$ cat config.mk
export PLATFORM = asap7
export DESIGN_NAME = column_rx
export DESIGN_NICKNAME = d
export VERILOG_FILES = /design/src/rtl/column_rx.sv
export SDC_FILE = /design/constraint.sdc
export NUM_CORES = 1
export LEC_CHECK = 0
export ABC_CLOCK_PERIOD_IN_PS = 430
export BUFFER_PORTS_ARGS = -buffer_cell BUFx4_ASAP7_75t_R
export CORE_ASPECT_RATIO = 0.8
export CORE_UTILIZATION = 45
export CORNER = BC
export CTS_CLUSTER_SIZE = 25
export DETAILED_ROUTE_END_ITERATION = 12
export PLACE_DENSITY = 0.73
export REMOVE_ABC_BUFFERS = 1
export SYNTH_ARGS = -nofsm -noshare
export SYNTH_HDL_FRONTEND = slang
export SYNTH_SLANG_ARGS = --single-unit
$ cat constraint.sdc
# times in ps, capacitances in fF
create_clock -name clk -period 430 [get_ports clk]
set_input_delay 86 -clock clk [delete_from_list [all_inputs] [get_ports clk]]
set_output_delay 86 -clock clk [all_outputs]
set_load 2 [all_outputs]
$ cat src/rtl/column_rx.sv
// column_rx: receives frames from an asynchronous strobe/data link and
// presents each payload as column_select with a valid/ack handshake.
// A frame is a start bit (1), then WIDTH data bits MSB first, then an
// optional even-parity bit.
// Optional feature: define COLUMN_RX_PARITY_EN to add the parity bit
// and the PARITY state.
// WIDTH must be at least 2 and SYNC_STAGES at least 2.
module column_rx #(
    parameter int WIDTH       = 7,
    parameter int SYNC_STAGES = 2,
    parameter int TIMEOUT     = 4096
) (
    input  logic             clk,
    input  logic             reset,
    input  logic             clk_in,
    input  logic             bit_in,
    input  logic             ack,
    output logic [WIDTH-1:0] column_select,
    output logic             valid,
    output logic             ready_out,
    output logic             frame_err
);

    localparam int CW = $clog2(WIDTH + 1);
    localparam int TW = (TIMEOUT > 1) ? $clog2(TIMEOUT) : 1;

    localparam logic [1:0] IDLE   = 2'd0;
    localparam logic [1:0] DATA   = 2'd1;
`ifdef COLUMN_RX_PARITY_EN
    localparam logic [1:0] PARITY = 2'd2;
`endif
    localparam logic [1:0] HOLD   = 2'd3;

    logic [SYNC_STAGES-1:0] clk_sync;
    logic [SYNC_STAGES-1:0] bit_sync;
    logic                   clk_s;
    logic                   bit_s;
    logic                   prev;
    logic                   link_edge;
    logic [1:0]             state;
    logic [CW-1:0]          bit_cnt;
    logic [TW-1:0]          tmo;
    logic [WIDTH-1:0]       shreg;
    logic [WIDTH-1:0]       shift_nxt;

    // Synchronisers: identical depth on strobe and data keeps them aligned.
    // Deliberately not reset so a strobe held high through reset stays high.
    always_ff @(posedge clk) begin
        clk_sync <= {clk_sync[SYNC_STAGES-2:0], clk_in};
        bit_sync <= {bit_sync[SYNC_STAGES-2:0], bit_in};
    end

    assign clk_s     = clk_sync[SYNC_STAGES-1];
    assign bit_s     = bit_sync[SYNC_STAGES-1];
    assign link_edge = clk_s & ~prev;
    assign shift_nxt = {shreg[WIDTH-2:0], bit_s};
    assign ready_out = (state == IDLE) && !reset;

    // Frame FSM, payload capture, mid-frame timeout and abort pulse.
    always_ff @(posedge clk) begin
        if (reset) begin
            prev          <= 1'b1;
            state         <= IDLE;
            bit_cnt       <= '0;
            tmo           <= '0;
            shreg         <= '0;
            column_select <= '0;
            valid         <= 1'b0;
            frame_err     <= 1'b0;
        end else begin
            prev      <= clk_s;
            frame_err <= 1'b0;
            case (state)
                IDLE: begin
                    // A 0 on an idle edge is line noise, not a start bit.
                    if (link_edge && bit_s) begin
                        state   <= DATA;
                        bit_cnt <= '0;
                        tmo     <= '0;
                    end
                end
                DATA: begin
                    if (link_edge) begin
                        // An edge beats a timeout landing in the same cycle.
                        shreg   <= shift_nxt;
                        tmo     <= '0;
                        bit_cnt <= bit_cnt + 1'b1;
                        if (bit_cnt == CW'(WIDTH - 1)) begin
`ifdef COLUMN_RX_PARITY_EN
                            state <= PARITY;
`else
                            state         <= HOLD;
                            column_select <= shift_nxt;
                            valid         <= 1'b1;
`endif
                        end
                    end else if (tmo == TW'(TIMEOUT - 1)) begin
                        state     <= IDLE;
                        tmo       <= '0;
                        frame_err <= 1'b1;
                    end else begin
                        tmo <= tmo + 1'b1;
                    end
                end
`ifdef COLUMN_RX_PARITY_EN
                PARITY: begin
                    if (link_edge) begin
                        tmo <= '0;
                        if (^{shreg, bit_s} == 1'b0) begin
                            state         <= HOLD;
                            column_select <= shreg;
                            valid         <= 1'b1;
                        end else begin
                            state     <= IDLE;
                            frame_err <= 1'b1;
                        end
                    end else if (tmo == TW'(TIMEOUT - 1)) begin
                        state     <= IDLE;
                        tmo       <= '0;
                        frame_err <= 1'b1;
                    end else begin
                        tmo <= tmo + 1'b1;
                    end
                end
`endif
                HOLD: begin
                    // Link edges are ignored until the consumer takes the word.
                    if (ack) begin
                        valid <= 1'b0;
                        state <= IDLE;
                    end
                end
                default: state <= IDLE;
            endcase
        end
    end

endmodule

### Word level (Yosys, flattened, before mapping)

Index checks and enable logic that the tools add are counted.

* register bits after elaboration: 37
* input port bits: 5
* output and inout bits: 10
* logic and storage cells: 56

* $add $sub $neg: 2
* equality and inequality tests: 10
* mux-type cells: 18
* bitwise logic cells: 3
* reduce and logical (&&, ||, !) cells: 13

Operators with widths (count)
* 12-bit two-way mux: 3
* 12-bit one-hot mux with 2 select lines: 1
* 12-bit by 1-bit adder with 12-bit output, second input constant: 1
* 12-bit == test, second input constant: 1
* 2-bit two-way mux: 5
* 4-bit AND reduction: 2
* 3-bit two-way mux: 2
* 2-bit inequality test, second input constant: 3
* 3-bit inequality test, second input constant: 2
* 2-bit one-hot mux with 3 select lines: 1
* 3-bit one-hot mux with 2 select lines: 1
* 3-bit AND reduction: 2
* 1-bit two-way mux: 4
* 2-bit AND reduction: 2
* 2-bit nonzero test: 2
* 3-bit by 1-bit adder with 3-bit output, second input constant: 1
* 3-bit == test, second input constant: 1
* 3-bit OR reduction: 1
* 2-bit by 1-bit == test with 1-bit output, second input constant: 1
* 2-bit == test, second input constant: 1
* 1-bit logical AND: 2
* 2-bit logical NOT: 1
* 2-bit by 1-bit inequality test with 1-bit output, second input constant: 1
* 1-bit NOT: 2
* other kinds (3): 3

### Logic depth before layout (Yosys ltp)

Gate-level depths: netlist of run 1.

* depth in word-level cells: 5
* depth in mapped cells: 6
* gate-level depth less buffers: 5

### Worst setup path after synthesis of run 1

No wires, ideal clock.

* kind: reg2reg
* start: register tmo[6]
* end: register tmo[9]
* library setup time: 10.2 ps
* arrival time: 190.5 ps
* slack: 229.3 ps
* cell stages (with the launch flop): 6
* period minus slack after synthesis: 200.7 ps
* cells stage by stage: DFFHQNx1 > OR4x2 > OR5x1 > NAND2x2 > AOI21x1 > OA211x2

* longest elaborated chain between the ends: 4
* elaborated cells between the ends (all ways): 5
* those cells by class: 1 x add/sub; 1 x eq/ne; 3 x mux

RTL lines
* from (decl): RTL line 42 `logic [TW-1:0] tmo;`
* from (signal assigned): RTL line 102 `tmo <= tmo + 1'b1;`
* 12-bit by 1-bit adder with 12-bit output / 12-bit == test (equally long branches): RTL line 102, 97
* 12-bit two-way mux (*): RTL line 97 `end else if (tmo == TW'(TIMEOUT - 1)) begin`
* 12-bit two-way mux (*): RTL line 83 `if (link_edge) begin`
* 12-bit one-hot mux with 2 select lines (*): RTL line 73 `case (state)`

Mark *: on every way between the ends. The rest lies on a longest branch, timed or not.
A chain may end at the register's enable or synchronous reset.

### Final worst setup path of run 1

* start: register state[1]
* end: output port ready_out

* longest elaborated chain between the ends: 2

RTL lines
* from (decl): RTL line 40 `logic [1:0] state;`
* from (signal assigned): RTL line 63 `state <= IDLE;`
* from (signal assigned): RTL line 77 `state <= DATA;`
* from (signal assigned): RTL line 92 `state <= HOLD;`
* 2-bit logical NOT: RTL line 57 `assign ready_out = (state == IDLE) && !reset;`
* 1-bit logical AND: RTL line 57
* to (decl): RTL line 20 `output logic ready_out,`

Every way passes these cells.

==> results of run 1 <==
## stage by stage
step	setup WS [ps]	hold WS, ps	instance area, um2
CTS	191	29.5	25.8
global route	186	30.4	25.8
floorplan	211	28.2	22.5
global placement	200	28.6	25.2
finish	193	29.0	25.8
detailed placement	194	28.8	25.2
## sequential cells by signal, indices dropped and copies added (netlist names), 2 cells and up
signal and count:
column_select 7, state 2, bit_sync 2, clk_sync 2
shreg 6, tmo 12, bit_cnt 3
## Yosys cell counts
cell type  instances  area, um2
AOI221x1           1      0.204
BUFx3              1     0.0875
OA21x2             3      0.306
AND4x1             2      0.204
OR5x1              3      0.350
AND2x2             4      0.350
XOR2x2             3      0.481
OR2x2              2      0.175
BUFx6f             2      0.292
OA31x2             1      0.219
OA211x2           15       1.75
OAI21x1            5      0.583
INVx1             26       1.14
NAND2x1           17       1.49
OR3x2              2      0.204
AND4x2             2      0.233
AOI21x1            4      0.467
AOI211x1           1      0.175
OR4x2              1      0.117
NOR3x1             1      0.160
OR4x1              6      0.612
OR2x4              1      0.117
BUFx2              5      0.365
OR3x1             11      0.962
NOR2x1             5      0.437
NAND2x2            1      0.146
DFFHQNx1          37       10.8
AND3x1             9      0.787
## layout by cell type, fill, tap and decap left out
cell	Yosys	layout
AND3x1	9	9
OAI21x1	5	5
NAND2x1	17	17
OR4x2	1	1
OR3x2	2	2
AND2x2	4	4
BUFx4	0	14
OR5x1	3	3
OR3x1	11	11
NOR3x1	1	1
AND4x1	2	2
DFFHQNx1	37	37
INVx1	26	26
XOR2x2	3	3
AOI211x1	1	1
AND4x2	2	2
NAND2x2	1	1
AOI21x1	4	4
OR2x2	2	2
OA211x2	15	15
OA31x2	1	1
OR2x4	1	1
BUFx2	5	8
NOR2x1	5	5
AOI221x1	1	1
OA21x2	3	3
OR4x1	6	6
## worst max-delay path by stage
stage / depth (start not counted) / slack, ps / endpoint / start
after floorplan: 5 / 211 / column_select[6] / state[1]
final: 3 / 193 / ready_out / state[1]
after CTS: 3 / 191 / ready_out / state[1]
after detailed placement: 5 / 194 / column_select[6] / state[1]
after global routing: 3 / 186 / ready_out / state[1]
after global placement: 5 / 200 / column_select[6] / state[1]
## layer usage
metal / vias up / global-route usage, % / part of all wire (%)
M1: 607 / - / -
M2: 778 / 12.7 / 44
M3: 76 / 9.81 / 44
M4: 18 / 2.48 / 7.9
M5: 0 / 2.41 / 3.7
M6: 0 / 0 / 0
M7: - / 0 / 0
## area by class of cell
type                            count  area, um2  share of cell area (%)
Sequential cell                    37       10.8                    41.8
Multi-Input combinational cell    100       10.5                    40.8
Timing Repair Buffer               14       1.43                    5.54
Tap cell                           46       1.34                    5.20
Inverter                           26       1.14                    4.41
Clock buffer                        8      0.583                    2.26
## cells by family (layout without fill, tap and decap cells)
| family | after synthesis | in the layout |
|---|---|---|
| flip-flops | 37 | 37 |
| buffers and inverters | 34 | 48 |
| AO/OA/AOI/OAI | 30 | 30 |
| XOR/XNOR | 3 | 3 |
| AND/OR/NAND/NOR | 67 | 67 |
## report_power, final
| part | internal (mW) | switching [mW] | total (mW) |
|---|---|---|---|
| combinational | 0.00406 | 0.00640 | 0.0105 |
| sequential | 0.130 | 0.00170 | 0.132 |
| clock | 0.0245 | 0.0403 | 0.0649 |
==> insert_results.sql, run 1 <==
INSERT INTO impl_metrics (metric_group, metric, value, unit) VALUES
('critical_path', 'worstReg2RegEnd', 'column_select[6]', ''),
('timing', 'period_share', '55.2', '%'),
('floorplan', 'initial_core_util', '46.7', '%'),
('power', 'finalPower', '0.207', 'mW'),
('timing', 'max_slew.worst_pin.slew', '86.2', 'ps'),
('logic_synthesis', 'syn_area', '23.2', 'um2'),
('final_layout', 'nFillCells', '239', ''),
('place', 'place.gp.congestion', '0.486', ''),
('clock_network', 'ctsResizeCount', '0', ''),
('final_layout', 'final_util', '52.0', '%'),
('clock_network', 'post-cts-setup-buffer-count', '0', ''),
('power', 'vdd_ir_drop_max', '0.00221', 'V'),
('critical_path', 'required', '344', 'ps'),
('timing', 'timing.final.hold_violations', '0', ''),
('route', 'route.m3.wl', '157', 'um'),
('power', 'p_leak', '15.9', 'nW'),
('run_status', 'run_status', 'completed', ''),
('floorplan', 'std_cell_rows', '23', ''),
('clock_network', 'cts_htree_levels', '2', ''),
('floorplan', 'pin_count', '15', ''),
('worst_hold_path', 'min_from', 'bit_sync[0]', ''),
('timing', 'timing.slew.headroom', '73.1', '%'),
('logic_synthesis', 'synth_xor_xnor_area_share', '2.07', '%'),
('critical_path', 'cp_max_fo', '7', ''),
('critical_path', 'setup.reg_to_reg.worst_slack', '200', 'ps'),
('route', 'postRouteAntennaNets', '0', ''),
('critical_path', 'ff2ff_path_depth', '5', ''),
('clock_network', 'clkSinkCount', '37', ''),
('worst_hold_path', 'whs_endpoint', 'bit_sync[1]', ''),
('timing', 'final.setup_skew', '2.82', 'ps'),
('place', 'numPlacedInstances', '223', ''),
('route', 'wire_per_inst', '1.53', 'um'),
('worst_hold_path', 'holdPathStages', '1', ''),
('place', 'place.port_buffers', '14', ''),
('clock_network', 'clkSlewWorstSetupHoldPaths', '23', 'ps'),
('critical_path', 'critical_path.startpoint_type', 'flip-flop', ''),
('power', 'power_density', '8020', 'nW/um2'),
('final_layout', 'final_net_count', '189', ''),
('clock_network', 'cts-hold-fix-buffers', '0', ''),
('logic_synthesis', 'yosysUniqueCellTypes', '28', ''),
('floorplan', 'die_area', '84.4', 'um2'),
('timing', 'grt_setup_unrepaired', 'no', ''),
('route', 'detail_route.vias_per_cell', '6.40', ''),
('final_layout', 'fin_cells', '231', ''),
('critical_path', 'worstPathArrival', '151', 'ps'),
('logic_synthesis', 'yosys_warnings', '1', ''),
('floorplan', 'chipWidth', '10.0', 'um'),
('floorplan', 'core', '49.6', 'um2'),
('critical_path', 'crit-reg2reg-launch', 'state[1]', ''),
('critical_path', 'cp.buffers_inverters', '1', ''),
('place', 'detailed_place_hpwl', '263', 'um'),
('critical_path', 'critPathKind', 'reg -> out', ''),
('route', 'vias', '1479', ''),
('clock_network', 'clock_tree.buffer_depth', '2', ''),
('route', 'route.detailed.drc', '0', ''),
('final_layout', 'area_growth', '11.2', '%'),
('critical_path', 'cp_cell_sequence', 'NAND2x1 -> NOR2x1 -> BUFx4', ''),
('grt', 'globalRoute.totalOverflow', '0', ''),
('timing', 'final-setup-viol-count', '0', ''),
('route', 'routedLengthm2', '154', 'um'),
('critical_path', 'cell_with_the_largest_stage_delay_on_the_worst_path', 'DFFHQNx1', ''),
('timing', 'total_negative_setup_slack', '0', 'ps'),
('grt', 'groute.usage.overall', '5.54', '%'),
('final_layout', 'drive_above_1_share', '30.8', '%'),
('clock_network', 'insertion_delay', '38', 'ps'),
('logic_synthesis', 'synthesis.instances', '171', ''),
('timing', 'drv_slew', '0', ''),
('grt', 'grt_pass1_wl', '591', 'um'),
('timing', 'achievable-frequency', '4210', 'MHz'),
('grt', 'maximum_number_of_pins_on_one_net_before_global_route_repair', '20', ''),
('worst_hold_path', 'hp-class', 'reg -> reg', '');
Note: power is estimated with default switching activity, not from simulation.
==> run 2: changes to the inputs <==
Settings changed: ABC_CLOCK_PERIOD_IN_PS 430 to 190, PLACE_DENSITY 0.73 to 0.75.
Clock period 430 ps to 190 ps, I/O delays scaled along.
==> run 2 against run 1 <==
  * Core utilization up 2.9 points
  * Final cell count up 6.5%
  * Sequential share of layout area down 2.2 points
  * Routed wire length up 3.4%
  * Clock-buffer cell count down 1
  * Hold slack worse by 26 ps
  * Clock power up 130%
  * Global-route usage up 0.34 points
  * Combinational power rose to 2.8 times the previous value
  * Critical endpoint is now tmo[4]
  * Via count up 5.2%
==> insert_results.sql, run 2 (synthesis gave the netlist of run 1 again) <==
INSERT INTO impl_metrics (metric_group, metric, value, unit) VALUES
('critical_path', 'cp_cell_sequence', 'OR4x2 -> OR5x1 -> NAND2x2 -> AOI21x1 -> BUFx3 -> AND2x2', ''),
('timing', 'timing.final.ws_setup', '7.03', 'ps'),
('clock_network', 'cts_htree_levels', '2', ''),
('place', 'place.port_buffers', '14', ''),
('grt', 'maximum_number_of_pins_on_one_net_before_global_route_repair', '20', ''),
('job', 'max-cap-violations', '0', ''),
('route', 'route.detailed.drc', '0', ''),
('place', 'post-place-ws', '5.19', 'ps'),
('floorplan', 'initial_core_util', '46.7', '%'),
('critical_path', 'critPathKind', 'reg -> reg', ''),
('route', 'wl', '366', 'um'),
('place', 'place.gp.congestion', '0.517', ''),
('floorplan', 'core', '49.6', 'um2'),
('route', 'detail_route.vias_per_cell', '6.33', ''),
('timing', 'drv_slew', '0', ''),
('final_layout', 'layout.cells.most_common_list', 'DFFHQNx1 (37), INVx1 (26), NAND2x1 (16), BUFx3 (16), OA211x2 (15)', ''),
('final_layout', 'fin_cells', '246', ''),
('final_layout', 'final_util', '54.9', '%'),
('clock_network', 'clkSinkCount', '37', ''),
('final_layout', 'number_of_flip_flops_under_the_largest_register_name', '12', ''),
('power', 'power_density', '17300', 'nW/um2'),
('critical_path', 'cp.buffers_inverters', '1', ''),
('final_layout', 'area_growth', '17.4', '%'),
('grt', 'groute.usage.overall', '5.88', '%'),
('worst_hold_path', 'hp-class', 'in -> reg', ''),
('route', 'postRouteAntennaNets', '0', ''),
('route', 'dr.first_iter.drc_count', '46', ''),
('final_layout', 'final_common_cell', 'DFFHQNx1', ''),
('critical_path', 'crit_path_end_kind', 'flip-flop', ''),
('floorplan', 'std_cell_rows', '23', ''),
('floorplan', 'pin_count', '15', ''),
('floorplan', 'chipWidth', '10.0', 'um'),
('floorplan', 'die_area', '84.4', 'um2'),
('timing', 'grt_setup_unrepaired', 'no', ''),
('timing', 'period_share', '96.3', '%'),
('critical_path', 'critical_path.startpoint_type', 'flip-flop', ''),
('power', 'finalPower', '0.472', 'mW'),
('critical_path', 'cpPeakStageDelay', '44', 'ps'),
('timing', 'final.setup_skew', '2.97', 'ps'),
('final_layout', 'diodes', '0', ''),
('timing', 'timing.slew.headroom', '72.5', '%'),
('clock_network', 'clkSlewWorstSetupHoldPaths', '24', 'ps'),
('final_layout', 'reg.largest.list', 'tmo (12), column_select (7), shreg (6)', ''),
('route', 'vias', '1556', ''),
('place', 'numPlacedInstances', '239', ''),
('critical_path', 'cp_max_fo', '9', ''),
('final_layout', 'final_net_count', '205', ''),
('run_status', 'run_status', 'completed', ''),
('route', 'wire_per_inst', '1.49', 'um'),
('power', 'vdd_ir_drop_max', '0.00517', 'V'),
('critical_path', 'worstPathArrival', '221', 'ps'),
('timing', 'final-setup-viol-count', '0', ''),
('floorplan', 'die_h', '8.42', 'um'),
('clock_network', 'cts_bufs_inserted', '5', ''),
('clock_network', 'clock_tree.buffer_depth', '2', ''),
('final_layout', 'registers.top_by_ff_count', 'tmo', ''),
('critical_path', 'critPathTopFamily', 'simple AND/OR/NAND/NOR gates', ''),
('critical_path', 'cell_with_the_largest_stage_delay_on_the_worst_path', 'DFFHQNx1', ''),
('final_layout', 'drive_above_1_share', '36.5', '%'),
('timing', 'max_slew.worst_pin.slew', '88.0', 'ps'),
('clock_network', 'cts.root.buffer_cell', 'BUFx2', ''),
('timing', 'timing.final.hold_violations', '0', ''),
('grt', 'grt_pass1_wl', '644', 'um'),
('grt', 'via_count_of_the_first_global_routing_pass', '1544', ''),
('timing', 'timing.final.crit_period', '183', 'ps'),
('clock_network', 'cts-hold-fix-buffers', '0', ''),
('route', 'detailedRoute.firstPassIterationCount', '2', ''),
('place', 'detailed_place_hpwl', '280', 'um'),
('timing', 'achievable-frequency', '5470', 'MHz'),
('power', 'p_leak', '18.0', 'nW'),
('final_layout', 'nFillCells', '252', ''),
('critical_path', 'required', '228', 'ps'),
('grt', 'globalRoute.totalOverflow', '0', ''),
('clock_network', 'insertion_delay', '37', 'ps'),
('clock_network', 'post-cts-setup-buffer-count', '0', ''),
('clock_network', 'tritoncts', 'built', ''),
('timing', 'total_negative_setup_slack', '0', 'ps');
==> run 2: what timing repair did <==
action,4_1_cts,5_1_grt
resized for setup,0,1
hold endpoints to repair,0,0
setup endpoints to repair,0,1
==> run 2: routing by layer <==
layer  GRT usage, %  routed length [um]
M5             1.36                   7
M3             11.9                 179
M2             12.7                 150
M4             2.62                  29
M7                0                   0
M6                0                   0
==> run 2: path summary, 6_finish.rpt <==
check / start / to / slack (ps) / cells after the start
setup / recovery: tmo[9] / tmo[4] / 7 / 6
hold / removal: bit_in / bit_sync[0] / 3 / 1
setup reg to reg: tmo[9] / tmo[4] / 7 / 6
hold reg to reg: clk_sync[0] / clk_sync[1] / 27 / 1
==> run 2: worst register-to-register path, delay by kind of cell (launching register included) <==
kind,cells,stage delay [ps]
AND/OR/NAND/NOR,4,110
flip-flops,1,44
buffers and inverters,1,20
AO/OA/AOI/OAI,1,10
==> run 2: layout make-up <==
| class | instances | area [um2] | share of cell area (%) |
|---|---|---|---|
| inverters | 26 | 1.14 | 4.18 |
| repair buffers | 30 | 2.83 | 10.4 |
| flip-flops and latches | 37 | 10.8 | 39.6 |
| well taps | 46 | 1.34 | 4.93 |
| multi-input cells | 100 | 10.6 | 38.9 |
| clock buffers | 7 | 0.554 | 2.03 |
==> run 2: power by group <==
group / internal [mW] / total (mW) / switching, mW
registers: 0.294 / 0.296 / 0.00233
clock network: 0.0549 / 0.147 / 0.0918
logic: 0.0123 / 0.0294 / 0.0170
total: 0.361 / 0.472 / 0.111
==> run 2: per-stage QoR <==
step | hold WS (ps) | instance area [um2]
floorplan | 28.2 | 22.5
global placement | 28.3 | 26.6
detailed placement | 28.4 | 26.6
CTS | 2.39 | 27.2
global route | 1.06 | 27.2
finish | 2.85 | 27.2
==> run 3: changes to the inputs <==
Settings changed: GPL_ROUTABILITY_DRIVEN set to 0, PLACE_DENSITY 0.75 to 0.78.
==> run 3 against run 2 <==
  * First-iteration DRC count shrank 50%
  * Global-route usage shrank 0.28 points
  * Design area grew 3.6%
  * Flip-flop and latch count is the same
  * Non-clock buffer count grew 9
  * Routed wire length shrank 3.6%
  * Maximum frequency shrank 0.33%
  * Critical path depth is the same
  * Hold slack gained 10 ps
  * Via count shrank 0.84%
  * Critical path type unchanged
==> insert_results.sql, run 3 (synthesis gave the netlist of run 1 again) <==
INSERT INTO impl_metrics (metric_group, metric, value, unit) VALUES
('floorplan', 'std_cell_rows', '23', ''),
('job', 'max-cap-violations', '0', ''),
('power', 'power_density', '18400', 'nW/um2'),
('timing', 'final.setup_skew', '3.61', 'ps'),
('final_layout', 'fin_cells', '256', ''),
('clock_network', 'cts_htree_levels', '2', ''),
('place', 'postPlaceCellArea', '27.1', 'um2'),
('clock_network', 'tritoncts', 'built', ''),
('run_status', 'run_status', 'completed', ''),
('clock_network', 'clkSlewWorstSetupHoldPaths', '25', 'ps'),
('place', 'detailed_place_hpwl', '271', 'um'),
('timing', 'achievable-frequency', '5450', 'MHz'),
('final_layout', 'final_util', '56.8', '%'),
('final_layout', 'drive_above_1_share', '39.0', '%'),
('timing', 'drv_slew', '0', ''),
('route', 'vias', '1543', ''),
('place', 'place.port_buffers', '14', ''),
('clock_network', 'cts_bufs_inserted', '5', ''),
('power', 'p_leak', '19.4', 'nW'),
('floorplan', 'initial_core_util', '46.7', '%'),
('power', 'p_comb_share', '5.9', '%'),
('timing', 'worst_hold_slack', '13.1', 'ps'),
('critical_path', 'critical_path.startpoint_type', 'flip-flop', ''),
('grt', 'maximum_number_of_pins_on_one_net_before_global_route_repair', '20', ''),
('final_layout', 'final_area', '28.2', 'um2'),
('final_layout', 'area_growth', '21.6', '%'),
('clock_network', 'clkSinkCount', '37', ''),
('floorplan', 'core', '49.6', 'um2'),
('final_layout', 'reg.largest.list', 'tmo (12), column_select (7), shreg (6)', ''),
('route', 'detailedRoute.firstPassIterationCount', '2', ''),
('timing', 'period_share', '96.6', '%'),
('final_layout', 'layout.cells.most_common_list', 'DFFHQNx1 (37), INVx1 (26), BUFx3 (23), NAND2x1 (17), OA211x2 (15)', ''),
('route', 'wire_per_inst', '1.38', 'um'),
('timing', 'max_slew.worst_pin.slew', '87.4', 'ps'),
('place', 'numPlacedInstances', '244', ''),
('worst_hold_path', 'hp-class', 'in -> reg', ''),
('power', 'share_seq_of_total_power', '57.0', '%'),
('grt', 'grt_pass1_wl', '598', 'um'),
('grt', 'groute.usage.overall', '5.60', '%'),
('clock_network', 'clock_tree.buffer_depth', '2', ''),
('final_layout', 'registers.top_by_ff_count', 'tmo', ''),
('final_layout', 'final_common_cell', 'DFFHQNx1', ''),
('final_layout', 'final_net_count', '214', ''),
('route', 'dr.first_iter.drc_count', '23', ''),
('power', 'vdd_ir_drop_max', '0.00546', 'V'),
('floorplan', 'pin_count', '15', ''),
('power', 'p_int', '0.404', 'mW'),
('power', 'net-switching-power', '0.116', 'mW'),
('floorplan', 'die_area', '84.4', 'um2'),
('clock_network', 'cts.root.buffer_cell', 'BUFx2', ''),
('route', 'detail_route.vias_per_cell', '6.03', ''),
('final_layout', 'number_of_flip_flops_under_the_largest_register_name', '12', ''),
('critical_path', 'cp_max_fo', '7', ''),
('floorplan', 'chipWidth', '10.0', 'um'),
('final_layout', 'diodes', '0', ''),
('timing', 'timing.slew.headroom', '72.7', '%'),
('route', 'wl', '353', 'um'),
('timing', 'final-setup-viol-count', '0', ''),
('power', 'clock_share_of_power', '37.0', '%'),
('critical_path', 'required', '227', 'ps'),
('clock_network', 'insertion_delay', '38', 'ps'),
('timing', 'timing.final.hold_violations', '0', ''),
('critical_path', 'crit_path_end_kind', 'flip-flop', ''),
('clock_network', 'ctsResizeCount', '0', ''),
('grt', 'globalRoute.totalOverflow', '0', ''),
('power', 'switching_share', '22.3', '%'),
('grt', 'via_count_of_the_first_global_routing_pass', '1413', ''),
('timing', 'grt_setup_unrepaired', 'no', ''),
('power', 'finalPower', '0.520', 'mW'),
('timing', 'timing.final.crit_period', '184', 'ps'),
('floorplan', 'die_h', '8.42', 'um'),
('critical_path', 'worstPathArrival', '221', 'ps'),
('route', 'route.detailed.drc', '0', ''),
('critical_path', 'critPathKind', 'reg -> reg', ''),
('route', 'postRouteAntennaNets', '0', '');
## run 3: cell types whose count changed in the layout (fill, tap and decap cells not counted), sizes merged
cell  delta
BUF     +10
## run 3: final cells by class
type	instances	area (um2)
inverters	26	1.14
well taps	46	1.34
clock buffers	8	0.831
repair buffers	39	3.59
flip-flops and latches	37	10.8
fillers	254	21.4
multi-input cells	100	10.5
## run 3: path summary, 6_finish.rpt
| check | slack, ps | end | cells after the start | from |
|---|---|---|---|---|
| hold reg to reg | 29 | bit_sync[1] | 1 | bit_sync[0] |
| setup reg to reg | 6 | tmo[3] | 6 | tmo[7] |
| hold / removal | 13 | clk_sync[0] | 2 | clk_in |
| setup / recovery | 6 | tmo[3] | 6 | tmo[7] |
## run 3: worst max-delay path, cell delays in order, from the launching register on
cell	delay (ps)
DFFHQNx1	41
OR4x2	34
OR5x1	41
NAND2x2	16
AOI21x1	17
BUFx3	21
AND3x1	12
## run 3: stage by stage
stage | TNS, ps | worst slack [ps]
floorplan | -225 | -28.7
detailed placement | 0 | 2.15
CTS | 0 | 2.25
global placement | 0 | 4.39
finish | 0 | 6.42
global route | 0 | 0.113
## run 3: power by group through the flow
stage	clock, mW	sequential, mW	combinational [mW]
floorplan	0	0.309	0.0164
detailed placement	0	0.309	0.0292
CTS	0.194	0.296	0.0300
global placement	0	0.308	0.0290
finish	0.193	0.296	0.0308
global route	0.202	0.297	0.0321
## run 3: routing by layer
layer | wire, um | GRT usage (%)
M2 | 151 | 13.2
M3 | 157 | 9.70
M4 | 32 | 2.43
M5 | 11 | 2.25
M6 | 0 | 0
M7 | 0 | 0
## run 3: repair_timing
action	CTS	global route
endpoints found under the setup margin	1	1
setup buffers	1	1
cloned	0	0
hold buffers	0	2
endpoints found under the hold margin	0	2
